File: config.mk
export PLATFORM = ihp-sg13g2
export DESIGN_NAME = mano_seq_ctrl_flat
export DESIGN_NICKNAME = d
export VERILOG_FILES = /design/src/rtl/mano_seq_ctrl_if.sv /design/src/rtl/mano_seq_ctrl.sv /design/src/flat_wrapper.sv
export SDC_FILE = /design/constraint.sdc
export NUM_CORES = 1
export LEC_CHECK = 0
export BUFFER_PORTS_ARGS = -buffer_cell sg13g2_buf_2
export CAP_MARGIN = 0
export CORE_AREA = 24 24 87 90
export DETAILED_ROUTE_END_ITERATION = 10
export DIE_AREA = 0 0 111 114
export HOLD_SLACK_MARGIN = 0.05
export PLACE_DENSITY = 0.43
export RECOVER_POWER = 50
export SLEW_MARGIN = 10
export SYNTH_ARGS = -nofsm -noshare
export SYNTH_HDL_FRONTEND = slang
export SYNTH_SLANG_ARGS = --single-unit
File: constraint.sdc
create_clock -name clk -period 1.5 [get_ports clk]
set_input_delay 0.15 -clock clk [delete_from_list [all_inputs] [get_ports clk]]
set_output_delay 0.15 -clock clk [all_outputs]
set_load 0.05 [all_outputs]
File: src/rtl/mano_seq_ctrl_if.sv
// Handshake bundle between the Mano sequence controller and the rest of the CPU
// (sequence counter, datapath, interrupt logic).
interface mano_seq_ctrl_if #(
  parameter int SEQW = 4
);
  logic [SEQW-1:0]        t;
  logic                   start;
  logic                   exec_done;
  logic                   hlt;
  logic                   ien;
  logic                   irq;
  logic                   sc_en;
  logic                   sc_clr;
  logic [(1<<SEQW)-1:0]   tdec;
  logic                   r_flag;
  logic                   ien_clr;
  logic                   halted;
  logic                   fault;

  // CPU side: owns the counter and the datapath, consumes the timing signals
  modport master (
    output t, start, exec_done, hlt, ien, irq,
    input  sc_en, sc_clr, tdec, r_flag, ien_clr, halted, fault
  );

  // controller side
  modport slave (
    input  t, start, exec_done, hlt, ien, irq,
    output sc_en, sc_clr, tdec, r_flag, ien_clr, halted, fault
  );
endinterface

File: src/rtl/mano_seq_ctrl.sv
// Mano CPU sequence controller: drives the sequence counter clear/enable,
// decodes t into one-hot T0..Tn and walks HALT -> RUN -> INTR.
// Optional build macro MANO_SEQ_CHECK_EN adds a shadow counter and a
// step watchdog that raise a sticky fault and force HALT.
module mano_seq_ctrl #(
  parameter int SEQW     = 4,
  parameter int STEP_MAX = 7
) (
  input logic            clk,
  input logic            rst,
  mano_seq_ctrl_if.slave bus
);
  localparam int TW = 1 << SEQW;

  // STEP_MAX has to be a reachable step value
  if (STEP_MAX < 0 || STEP_MAX >= TW) begin : g_bad_step_max
    $error("mano_seq_ctrl: STEP_MAX out of range for SEQW");
  end

  typedef enum logic [1:0] {S_HALT, S_RUN, S_INTR} state_e;

  state_e          state_q, state_d;
  logic            r_q, r_d;
  logic            fault_q;
  logic            trip;
  logic            rset;
  logic            sc_en, sc_clr, ien_clr;
  logic [TW-1:0]   tdec;

`ifdef MANO_SEQ_CHECK_EN
  logic [SEQW-1:0] sh_q, sh_d;

  // shadow count tracks what the real counter must show; watchdog bounds RUN steps
  always_comb begin
    sh_d = sh_q;
    if (sc_clr)     sh_d = '0;
    else if (sc_en) sh_d = sh_q + SEQW'(1);
    trip = ((state_q != S_HALT) && (bus.t != sh_q)) ||
           ((state_q == S_RUN) && (bus.t == SEQW'(STEP_MAX)) &&
            !bus.exec_done && !bus.hlt);
  end

  // shadow counter and sticky fault flag
  always_ff @(posedge clk or posedge rst) begin
    if (rst) begin
      sh_q    <= '0;
      fault_q <= 1'b0;
    end else begin
      sh_q    <= sh_d;
      fault_q <= fault_q | trip;
    end
  end
`else
  assign trip    = 1'b0;
  assign fault_q = 1'b0;
`endif

  // next state, R flip-flop and counter control
  always_comb begin
    state_d = state_q;
    r_d     = r_q;
    sc_en   = 1'b0;
    sc_clr  = 1'b0;
    ien_clr = 1'b0;
    tdec    = '0;
    rset    = (bus.t >= SEQW'(3)) && bus.ien && bus.irq;
    case (state_q)
      S_HALT: begin
        sc_clr = 1'b1;
        if (bus.start && !fault_q) state_d = S_RUN;
      end
      S_RUN: begin
        tdec[bus.t] = 1'b1;
        if (bus.hlt) begin
          // halting wins over a pending or newly raised interrupt
          sc_clr  = 1'b1;
          state_d = S_HALT;
          r_d     = 1'b0;
        end else begin
          if (rset) r_d = 1'b1;
          if (bus.exec_done) begin
            sc_clr = 1'b1;
            if (r_q || rset) state_d = S_INTR;
          end else begin
            sc_en = 1'b1;
          end
        end
      end
      S_INTR: begin
        tdec[bus.t] = 1'b1;
        if (bus.t == SEQW'(2)) begin
          sc_clr  = 1'b1;
          ien_clr = 1'b1;
          r_d     = 1'b0;
          state_d = S_RUN;
        end else begin
          sc_en = 1'b1;
        end
      end
      default: state_d = S_HALT;
    endcase
    // a detected counter fault stops the machine at the same edge
    if (trip) begin
      state_d = S_HALT;
      r_d     = 1'b0;
    end
  end

  // state and R flip-flop registers
  always_ff @(posedge clk or posedge rst) begin
    if (rst) begin
      state_q <= S_HALT;
      r_q     <= 1'b0;
    end else begin
      state_q <= state_d;
      r_q     <= r_d;
    end
  end

  assign bus.sc_en   = sc_en;
  assign bus.sc_clr  = sc_clr;
  assign bus.tdec    = tdec;
  assign bus.ien_clr = ien_clr;
  assign bus.r_flag  = r_q;
  assign bus.halted  = (state_q == S_HALT);
  assign bus.fault   = fault_q;
endmodule

File: src/flat_wrapper.sv
// flat-port wrapper written by rule: the top's interface ports become plain ports
module mano_seq_ctrl_flat 
#(
  parameter int SEQW     = 4,
  parameter int STEP_MAX = 7
)
  (clk, rst, bus_t, bus_start, bus_exec_done, bus_hlt, bus_ien, bus_irq, bus_sc_en, bus_sc_clr, bus_tdec, bus_r_flag, bus_ien_clr, bus_halted, bus_fault);
  mano_seq_ctrl_if #(.SEQW(SEQW)) bus_i ();
  input logic clk;
  input logic rst;
  input wire logic [$bits(bus_i.t)-1:0] bus_t;
  input wire logic [$bits(bus_i.start)-1:0] bus_start;
  input wire logic [$bits(bus_i.exec_done)-1:0] bus_exec_done;
  input wire logic [$bits(bus_i.hlt)-1:0] bus_hlt;
  input wire logic [$bits(bus_i.ien)-1:0] bus_ien;
  input wire logic [$bits(bus_i.irq)-1:0] bus_irq;
  output wire logic [$bits(bus_i.sc_en)-1:0] bus_sc_en;
  output wire logic [$bits(bus_i.sc_clr)-1:0] bus_sc_clr;
  output wire logic [$bits(bus_i.tdec)-1:0] bus_tdec;
  output wire logic [$bits(bus_i.r_flag)-1:0] bus_r_flag;
  output wire logic [$bits(bus_i.ien_clr)-1:0] bus_ien_clr;
  output wire logic [$bits(bus_i.halted)-1:0] bus_halted;
  output wire logic [$bits(bus_i.fault)-1:0] bus_fault;
  assign bus_i.t = bus_t;
  assign bus_i.start = bus_start;
  assign bus_i.exec_done = bus_exec_done;
  assign bus_i.hlt = bus_hlt;
  assign bus_i.ien = bus_ien;
  assign bus_i.irq = bus_irq;
  assign bus_sc_en = bus_i.sc_en;
  assign bus_sc_clr = bus_i.sc_clr;
  assign bus_tdec = bus_i.tdec;
  assign bus_r_flag = bus_i.r_flag;
  assign bus_ien_clr = bus_i.ien_clr;
  assign bus_halted = bus_i.halted;
  assign bus_fault = bus_i.fault;
  mano_seq_ctrl #(.SEQW(SEQW), .STEP_MAX(STEP_MAX)) u_core (.clk(clk), .rst(rst), .bus(bus_i));
endmodule
# Word-level counts from Yosys, hierarchy flattened
# Index checks and enable logic that the tools add are counted.
# word_totals
reg_bits,3
input_bits,11
out_inout_bits,22
# op_classes
n_lt_le_gt_ge,3
eq_ne,8
n_mux,22
reduce_logical,9
# ops
cell,count
$mux W16,1
$mux W1,11
$mux W2,5
$ne A3 B2 Y1 const B,2
$pmux W2 S3,1
$lt A4 B5 Y1 const B,1
$demux W1 S4,1
$eq A4 B2 Y1 const B,1
$ge A4 B1 Y1 const B,1
$ge A4 B2 Y1 const B,1
$pmux W1 S2,2
$reduce_and A4 Y1,1
$logic_and A1 B1 Y1,3
$ne A3 B3 Y1 const B,1
$pmux W1 S3,1
$reduce_and A3 Y1,1
$eq A2 B1 Y1 const B,1
$eq A2 B2 Y1 const B,1
$logic_not A2 Y1,1
$ne A2 B1 Y1 const B,1
$ne A2 B2 Y1 const B,1
$reduce_bool A2 Y1,1
$reduce_or A2 Y1,1
$logic_or A1 B1 Y1,1

# Longest topological paths before layout
# Gate-level depths: netlist of the first run.
# depth
word_depth,8
mapped_depth,5
ltp_nobuf,4

# Worst setup path after synthesis of the first run
# OpenSTA, ideal clock, no wires.
# synth_timing
path_type,reg-to-output
start,reg u_core.state_q[0]
end,out bus_tdec[12]
t_arrival_ps,1110
required_ps,1350
path_slack_ps,240
stages_incl_launch_ff,4
path_buffers,1
path_cell_list,dfrbpq_1 > buf_8 > xnor2_1 > nor4_1
# synth_via
elab_chain_len,3
# synth_rtl
element,line,source
"start, declared",mano_seq_ctrl.sv:22,"state_e state_q, state_d;"
"start signal, assigned",mano_seq_ctrl.sv:115,state_q <= state_d;
$eq A2 B1 Y1 / $eq A2 B2 Y1 (equally long branches),mano_seq_ctrl.sv:67,case (state_q)
$reduce_or A2 Y1 (no line) (*),--,
$mux W16 (*),--,
"end, declared",flat_wrapper.sv:19,output wire logic [$bits(bus_i.tdec)-1:0] bus_tdec;
# Every way passes the cells marked *; elsewhere a longest branch is shown, timed or not.

# Worst setup path after layout of the first run
# layout_timing
start,reg u_core.state_q[1]
end,out bus_tdec[13]
# The elaborated chain is that of the path after synthesis.

==> summary.txt, run 1 <==
post-route ant nets = 0
RSZ-0062 raised after global routing = false
Ys Warns = 1
CP Max Fanout = 7
maxcap violations = 0
CP endpoint kind = output port
Port-buffer cells = 31
VDD IR max = 1.86 mV
largest net degree at the start of global routing = 9
CTS Buf Count = 3
Slew headroom = 90.1%
CTS Sinks = 3
via count = 533
Distinct cells, synth = 20
WP data required = 1.35 ns
CTS H-Tree Depth = 1
Clk pwr share = 12.3%
CTS root buffer = buf_2
share of cells above drive strength 1 = 26.7%
Internal Pwr Total = 0.000279 W
max-fanout violation count = 0
WS Path Type = reg -> out
Die Span Y = 114 microns
Worst-path clk slew = 0.03 ns
slew at the pin with the worst max-slew slack = 0.247 ns
CP arrival = 1.03 ns
DR WL/cell = 24.6 microns
Area growth syn-to-layout = 35.3%
Horiz. Die Dim = 111 microns
clk_skew = 0.00415 ns
Fmax achieved = 845 MHz
final worst path period need = 1.18 ns
full die area = 0.0127 sq mm
GP Congestion = 0.554
crit-path most repeated cell = nor2_1
initial antenna violation count = 0
I/O pin count = 33
Slew Viols, Final = 0
n_taps = 0
outcome = finished, final reports clean
clk buf depth = 2
vias in the first global route = 561
Logic pwr share = 58.2%
first-pass GRT wire length = 3.66 mm
CP Cell Sequence = xnor2_1 -> nor2_1 -> nand2_1 -> nor2_1 -> buf_2
crit share post-route = 78.9%
post-CTS setup buffers = 0
Sw Share = 49.3%
Bufs and invs on worst path = 1
Post-Synthesis Cells = 67
cts hold-fix bufs = 0
Worst-Skew Late Latency = 0.14 ns
final hold vios = 0
gr usage total = 2.79%
CTS tree = done
startpoint types = register
Detailed Place HPWL = 2.15 mm
drt pass-1 iters = 4
Metal3 wire len = 1.36 mm
cell area after synthesis = 720 sq um
Final WS setup = 0.316 ns
final setup fails = 0
pre-CTS setup slack = 0.446 ns
Hold Startpoint = bus_exec_done
placement row count = 16
setup_tns = 0 ns
post-synthesis sequential area ratio = 20.4%
DRC = 0
Worst Hold Class = in -> reg
delay of the slowest critical-path stage = 0.23 ns
Vias per Instance = 5.28
n_diodes = 0
sw power = 0.000272 W
syn_area_per_cell = 10.8 sq um
Crit-path slowest cell = dfrbpq_1
Iter 0 DRT Violations = 24
Setup crit start = u_core.state_q[1]$_DFFE_PP0P_
Seq pwr share = 29.5%
Initial Utilization = 18.9%
final net count = 113
commonest cells after routing, fill and taps aside = 27 x buf_2, 18 x nor2_1, 10 x buf_1
Syn Nets = 78
Yosys reg bits = 3
Pleak = 175 nW
critical path's top delay family = simple AND/OR/NAND/NOR gates
PwrDens = 565 mW/mm^2
WL final = 2.48 mm
post-cts resize count = 0
grt total ovfl = 0
WL Metal2 = 1.11 mm
startpoint of the worst register-to-register path = u_core.state_q[0]$_DFFE_PP0P_
core area = 0.00380 sq mm
Metal4 routed WL = 9 microns
most common cell after layout, fill and taps aside = buf_2
-- cells in the mapped netlist --
cell       n  area, sq um
a21oi_1    4         36.3
or2_1      3         27.2
nor2b_1    3         27.2
buf_1      1         7.26
nand3_1    1         9.07
dfrbpq_1   3          147
xnor2_1    1         14.5
o21ai_1    5         45.4
nor4_1     5         54.4
tielo      1         7.26
nand4_1    1         10.9
buf_8      2         47.2
nor2_1    18          131
and3_1     1         12.7
nand2_1    8         58.1
inv_1      4         21.8
buf_4      1         14.5
nor3_1     1         9.07
nand2b_1   3         27.2
nand3b_1   1         12.7
-- final cells by class --
type | count | area (sq um)
Clock buffer | 3 | 27.2
Fill cell | 292 | 2830
Tie cell | 1 | 7.26
Timing Repair Buffer | 34 | 290
Sequential cell | 3 | 147
Clock inverter | 1 | 5.44
Multi-Input combinational cell | 55 | 475
Inverter | 4 | 21.8
-- power by group through the flow --
stage	clock network, W	logic, W	registers, W
2_1_floorplan	0	0.000254	0.000174
3_3_place_gp	0	0.000331	0.000164
5_1_grt	0.0000787	0.000349	0.000165
6_report	0.0000679	0.000320	0.000162
4_1_cts	0.0000705	0.000331	0.000163
3_5_place_dp	0	0.000331	0.000163
-- path summary, 6_finish.rpt --
| kind | endpoint | slack, ns | cells after the start |
|---|---|---|---|
| max reg2reg | u_core.state_q[0]$_DFFE_PP0P_ | 0.68 | 5 |
| min | u_core.state_q[1]$_DFFE_PP0P_ | 0.23 | 3 |
| max in group asynchronous | u_core.bus.r_flag$_DFFE_PP0P_ | 1.21 | 2 |
| max | bus_tdec[13] | 0.32 | 5 |
| min reg2reg | u_core.bus.r_flag$_DFFE_PP0P_ | 0.33 | 2 |
| min in group asynchronous | u_core.state_q[0]$_DFFE_PP0P_ | 0.27 | 2 |
-- flip-flops by register name (all words and copies together) (netlist names) --
signal and count:
u_core.state_q 2, u_core.bus.r_flag 1
-- cells by family (layout without fill, tap and decap cells) --
| family | after synthesis | count (layout) | share of synthesized area, % |
|---|---|---|---|
| xor gates and xnor gates | 1 | 1 | 2.02 |
| buffers and inverters | 8 | 42 | 12.6 |
| DFF | 3 | 3 | 20.4 |
| and+or+nand+nor | 45 | 45 | 52.6 |
| AOI/OAI and AO/OA | 9 | 9 | 11.3 |
| other | 1 | 1 | 1.01 |
-- routing by layer --
layer	up-vias	track usage, %	share of wire [%]
Metal5	-	0	0
Metal4	0	0	0.36
Metal3	4	5.63	55
Metal2	242	5.48	45
Metal1	287	-	-
-- worst min-delay path: stages --
cell and delay [ns]:
buf_2 0.07, nand3_1 0.05, o21ai_1 0.06
-- metrics by stage --
step | hold slack (ns) | utilization (%) | std cells | instance area, sq um | power, W
final | 0.231 | 25.6 | 101 | 974 | 0.000550
after global routing | 0.234 | 25.6 | 101 | 974 | 0.000593
after CTS | 0.224 | 26.0 | 101 | 987 | 0.000565
after detailed placement | 0.321 | 25.1 | 97 | 954 | 0.000494
after global placement | 0.317 | 25.1 | 97 | 954 | 0.000496
after floorplan | 0.263 | - | 67 | 720 | 0.000428
No activity file was read; power rests on OpenSTA's default activity.
==> inputs of run 2 (changes only) <==
clock period = 1.1 ns   (was 1.5 ns; I/O delays follow)
==> run 2 against run 1 <==
  * Non-clock buffer count is 5 higher
  * First-iteration DRC count is 13% higher
  * Flip-flop and latch count stayed put
  * Sequential share of layout area is 3.3 points lower
  * Sequential power is 39% higher
  * Core utilization is 8.1 points higher
  * Via count is 4.3% higher
  * Clock-buffer cell count stayed put
==> summary.txt, run 2 (synthesis gave the netlist of run 1 again) <==
outcome = finished, final reports clean
CP endpoint kind = output port
Metal3 wire len = 1.35 mm (-0.96%)
WL Metal2 = 1.41 mm (+27%)
core area = 0.00380 sq mm (unchanged)
n_taps = 0 (unchanged)
final setup fails = 0 (unchanged)
final net count = 118 (+4.4%)
number of flip-flops in the largest register = 2 (unchanged)
WS Path Type = reg -> out
worst hold slack = 0.190 ns (-0.0403 ns)
Slew Viols, Final = 0 (unchanged)
WHS Path Cells = 3 (unchanged)
post-route ant nets = 0 (unchanged)
VDD IR max = 3.11 mV (+67%)
Port-buffer cells = 31 (unchanged)
max-fanout violation count = 0 (unchanged)
largest net degree at the start of global routing = 9 (unchanged)
startpoint types = register
RSZ-0062 raised after global routing = true
Horiz. Die Dim = 111 microns (unchanged)
Vias per Instance = 5.25 (-0.61%)
Worst Reg-to-Reg Cells = 5 (unchanged)
CTS Sinks = 3 (unchanged)
maxcap violations = 0 (unchanged)
drt pass-1 iters = 4 (unchanged)
final worst path period need = 1.08 ns
gr usage total = 2.66% (-0.13 points)
GP Congestion = 0.551 (-0.52%)
PwrDens = 671 mW/mm^2 (+19%)
initial antenna violation count = 0 (unchanged)
Slew headroom = 91.0% (+0.89 points)
n_diodes = 0 (unchanged)
CTS Buf Count = 3 (unchanged)
Worst Hold Class = in -> reg
Metal4 routed WL = 22 microns (+140%)
Worst-Skew Late Latency = 0.14 ns (about the same)
DR WL/cell = 26.2 microns (+6.8%)
CTS tree = done
WP data required = 0.99 ns (-0.36 ns)
Pleak = 166 nW (-5.6%)
final hold vios = 0 (unchanged)
Die Span Y = 114 microns (unchanged)
grt total ovfl = 0 (unchanged)
clk buf depth = 2 (unchanged)
full die area = 0.0127 sq mm (unchanged)
Largest Register = u_core.state_q
crit share post-route = 98.1%
share of cells above drive strength 1 = 46.2% (+19 points)
Area growth syn-to-layout = 78.1%
placement row count = 16 (unchanged)
DRC = 0 (unchanged)
I/O pin count = 33 (unchanged)
Detailed Place HPWL = 2.16 mm (+0.42%)
WL final = 2.78 mm (+12%)
CTS root buffer = buf_2
CP arrival = 0.97 ns (-0.06 ns)
CP Max Fanout = 4 (-3)
slew at the pin with the worst max-slew slack = 0.225 ns (-0.0224 ns)
Initial Utilization = 18.9% (unchanged)
via count = 556 (+4.3%)
commonest cells after routing, fill and taps aside = 17 x buf_2, 10 x nor2_1, 10 x buf_8
Worst-path clk slew = 0.03 ns (about the same)
Fmax achieved = 927 MHz
Core Util, Final = 33.7% (+8.1 points)
CTS H-Tree Depth = 1 (unchanged)
first-pass GRT wire length = 3.54 mm (-3.5%)
most common cell after layout, fill and taps aside = buf_2
cts hold-fix bufs = 0 (unchanged)
clk_skew = 0.00446 ns (+0.000316 ns)
Iter 0 DRT Violations = 27 (+13%)
vias in the first global route = 556 (-0.89%)
==> run 2: cell types whose count changed in the layout (fill, tap and decap cells not counted), sizes merged <==
cell  previous run  this run
buf             37        42
==> run 2: what timing repair did <==
item	4_1_cts	5_1_grt
endpoints found under the setup margin	0	16
setup buffers	0	3
gates resized for setup	0	42
==> run 2: path summary, 6_finish.rpt <==
check,start,end,slack [ns]
max reg2reg,u_core.state_q[0]$_DFFE_PP0P_,u_core.state_q[0]$_DFFE_PP0P_,0.30
min reg2reg,u_core.bus.r_flag$_DFFE_PP0P_,u_core.bus.r_flag$_DFFE_PP0P_,0.32
max,u_core.state_q[0]$_DFFE_PP0P_,bus_tdec[8],0.02
min,bus_start,u_core.state_q[0]$_DFFE_PP0P_,0.19
max in group asynchronous,rst,u_core.bus.r_flag$_DFFE_PP0P_,0.84
min in group asynchronous,rst,u_core.state_q[0]$_DFFE_PP0P_,0.23
==> run 2: final cells by class <==
cell class	count	area, sq um
clock buffers	3	27.2
multi-input cells	55	555
inverters	4	21.8
clock inverters	1	5.44
flip-flops and latches	3	151
tie cells	1	7.26
fillers	268	2520
repair buffers	39	515
==> run 2: power breakdown <==
group	total, W	switching (W)	internal, W
registers	0.000225	0.0000196	0.000205
clock network	0.0000913	0.0000353	0.0000559
logic	0.000544	0.000356	0.000188
==> run 2: metrics by stage <==
| stage | cell area, sq um | cells | setup WS [ns] | total power [W] | setup TNS (ns) |
|---|---|---|---|---|---|
| after floorplan | 720 | 67 | -0.120 | 0.000583 | -0.459 |
| after global placement | 969 | 99 | 0.180 | 0.000683 | 0 |
| after detailed placement | 969 | 99 | 0.162 | 0.000680 | 0 |
| after CTS | 1000 | 103 | 0.00571 | 0.000777 | 0 |
| after global routing | 1280 | 106 | -0.0634 | 0.000917 | -0.149 |
| final | 1280 | 106 | 0.0207 | 0.000860 | 0 |
==> run 2: worst max-delay path: stages, from the launching register on <==
cell and delay, ns:
dfrbpq_2 0.19, xnor2_1 0.16, buf_2 0.15, nor4_2 0.16, buf_4 0.18
==> run 2: layer usage <==
metal	up-vias	track usage, %	share of wire [%]
Metal5	-	0	0
Metal4	0	0	0.79
Metal3	7	5.09	48
Metal2	251	5.59	51
Metal1	298	-	-
==> inputs of run 3 (changes only) <==
clock period = 1 ns   (was 1.1 ns; I/O delays follow)
==> run 3 against run 2 <==
  * The flow now finishes with violations (setup timing)
  * Sequential power is 8.9% higher
  * Combinational power is 15% higher
  * Wire length is 1.2% lower
  * Global-route usage is 0.39 points higher
  * Highest routed layer unchanged
  * Sequential share of layout area is 0.79 points lower
  * Worst hold slack worse by 0.021 ns
  * Non-clock buffer count is 4 higher
  * Via count is 2.0% lower
  * Clock-buffer cell count stayed put
  * Core utilization is 2.0 points higher
  * Clock power is 8.7% higher
  * First-iteration DRC count is 110% higher
==> summary.txt, run 3 (synthesis gave the netlist of run 1 again) <==
crit share post-route = 101%
Largest Register = u_core.state_q
Cells after DPL = 105 (+6.1%)
clk_skew = 0.00403 ns (-0.000433 ns)
VDD IR max = 2.74 mV (-12%)
CP arrival = 0.91 ns (-0.06 ns)
PwrDens = 714 mW/mm^2 (+6.4%)
Core Util, Final = 35.7% (+2.0 points)
max-fanout violation count = 0 (unchanged)
outcome = finished with violations
Internal Pwr Total = 0.000519 W (+15%)
worst hold slack = 0.169 ns (-0.0211 ns)
sw power = 0.000451 W (+9.8%)
Horiz. Die Dim = 111 microns (unchanged)
Seq pwr share = 25.2% (-0.9 points)
full die area = 0.0127 sq mm (unchanged)
Iter 0 DRT Violations = 57 (+110%)
Die Span Y = 114 microns (unchanged)
WL Metal2 = 1.64 mm (+16%)
Clk pwr share = 10.2% (-0.4 points)
core area = 0.00380 sq mm (unchanged)
final hold vios = 0 (unchanged)
final net count = 122 (+3.4%)
gr usage total = 3.05% (+0.39 points)
Worst-path clk slew = 0.03 ns (about the same)
DRC = 0 (unchanged)
fin cells = 110 (+3.8%)
post-route ant nets = 0 (unchanged)
Vias per Instance = 4.95 (-5.5%)
first-pass GRT wire length = 3.91 mm (+11%)
initial antenna violation count = 0 (unchanged)
Hold Path Sink = u_core.state_q[0]$_DFFE_PP0P_
Slew Viols, Final = 0 (unchanged)
RSZ-0062 raised after global routing = true
pre-CTS setup slack = 0.0696 ns (-0.0928 ns)
drt pass-1 iters = 4 (unchanged)
fillers = 275 (+2.6%)
commonest cells after routing, fill and taps aside = 19 x buf_2, 13 x buf_8, 12 x nor2_2
maxcap violations = 0 (unchanged)
Worst Hold Class = in -> reg
Sw Share = 46.5% (-1.3 points)
vias in the first global route = 576 (+3.6%)
CP Max Fanout = 5 (+1)
n_taps = 0 (unchanged)
CTS Buf Count = 3 (unchanged)
placement row count = 16 (unchanged)
number of flip-flops in the largest register = 2 (unchanged)
startpoint of the worst register-to-register path = u_core.state_q[0]$_DFFE_PP0P_
CTS tree = done
cts hold-fix bufs = 0 (unchanged)
grt total ovfl = 0 (unchanged)
CP endpoint kind = output port
via count = 545 (-2.0%)
WP data required = 0.90 ns (-0.09 ns)
Final WS setup = -0.0130 ns (-0.0337 ns)
Port-buffer cells = 31 (unchanged)
final setup fails = 7 (+7)
DR WL/cell = 25.0 microns (-4.8%)
Pleak = 162 nW (-2.4%)
Metal3 wire len = 1.08 mm (-20%)
n_diodes = 0 (unchanged)
Detailed Place HPWL = 2.15 mm (-0.19%)
failing checks = setup timing
Area growth syn-to-layout = 88.7%
clk buf depth = 2 (unchanged)
CTS root buffer = buf_2
Slew headroom = 91.3% (+0.30 points)
Logic pwr share = 64.5% (+1.2 points)
Worst-Skew Late Latency = 0.14 ns (about the same)
Fmax achieved = 987 MHz
startpoint types = register
slew at the pin with the worst max-slew slack = 0.217 ns (-0.00763 ns)
most common cell after layout, fill and taps aside = buf_2
Worst Reg-to-Reg Cells = 6 (+1)
largest net degree at the start of global routing = 9 (unchanged)
final worst path period need = 1.01 ns
Metal4 routed WL = 32 microns (+45%)
GP Congestion = 0.510 (-7.4%)
Total Power = 0.000970 W (+13%)
I/O pin count = 33 (unchanged)
WS Path Type = reg -> out
CTS H-Tree Depth = 1 (unchanged)
R2R setup slack = 0.19 ns (-0.11 ns)
WHS Path Cells = 3 (unchanged)
Initial Utilization = 18.9% (unchanged)
CTS Sinks = 3 (unchanged)
WL final = 2.75 mm (-1.2%)
Worst R2R End = u_core.state_q[0]$_DFFE_PP0P_
share of cells above drive strength 1 = 50.9% (+4.7 points)
Hold Startpoint = bus_start
-- run 3: changes by cell type in the layout (fill, tap and decap cells not counted), sizes merged --
cell and delta:
buf +4
-- run 3: timing repair --
| action | in CTS | in global routing |
|---|---|---|
| pin swaps | 4 | 6 |
| setup buffers | 0 | 1 |
| gates resized for setup | 31 | 9 |
| setup endpoints to repair | 16 | 20 |
-- run 3: worst max-delay path by stage --
stage	start	endpoint	slack, ns	cells after the start
2_1_floorplan	u_core.state_q[0]$_DFFE_PP0P_	bus_tdec[12]	-0.21	3
3_3_place_gp	u_core.state_q[1]$_DFFE_PP0P_	bus_tdec[9]	0.09	5
3_5_place_dp	u_core.state_q[1]$_DFFE_PP0P_	bus_tdec[13]	0.07	5
4_1_cts	u_core.state_q[1]$_DFFE_PP0P_	bus_tdec[5]	0.0003	5
5_1_grt	u_core.state_q[1]$_DFFE_PP0P_	bus_tdec[10]	-0.09	5
6_report	u_core.state_q[1]$_DFFE_PP0P_	bus_tdec[10]	-0.01	5
-- run 3: metrics by stage --
stage	instance area, sq um	TNS [ns]
after floorplan	767	-0.819
after global placement	1060	0
after detailed placement	1060	0
after CTS	1290	0
after global routing	1360	-0.986
final	1360	-0.0343
-- run 3: layer usage --
metal	track usage [%]	share of wire, %	vias up
Metal5	0	0	-
Metal4	0	1.2	0
Metal3	4.72	39	10
Metal2	7.91	60	230
Metal1	-	-	305
-- run 3: power by group through the flow --
stage	registers, W	logic, W	clock network, W
2_1_floorplan	0.000261	0.000397	0
3_3_place_gp	0.000245	0.000537	0
3_5_place_dp	0.000243	0.000531	0
4_1_cts	0.000244	0.000595	0.000103
5_1_grt	0.000248	0.000680	0.000114
6_report	0.000245	0.000626	0.0000992
-- run 3: final cells by class --
type / count / area, sq um / area share (%)
Clock buffer: 3 / 27.2 / 2.00
Clock inverter: 1 / 5.44 / 0.401
Inverter: 4 / 21.8 / 1.60
Multi-Input combinational cell: 55 / 566 / 41.7
Sequential cell: 3 / 149 / 10.9
Tie cell: 1 / 7.26 / 0.534
Timing Repair Buffer: 43 / 582 / 42.9
-- run 3: critical path, stage by stage (launching register included) --
cell and delay (ns):
dfrbpq_2 0.20, xnor2_1 0.14, nor2_1 0.11, nand2_2 0.12, nor2_2 0.10, buf_8 0.11
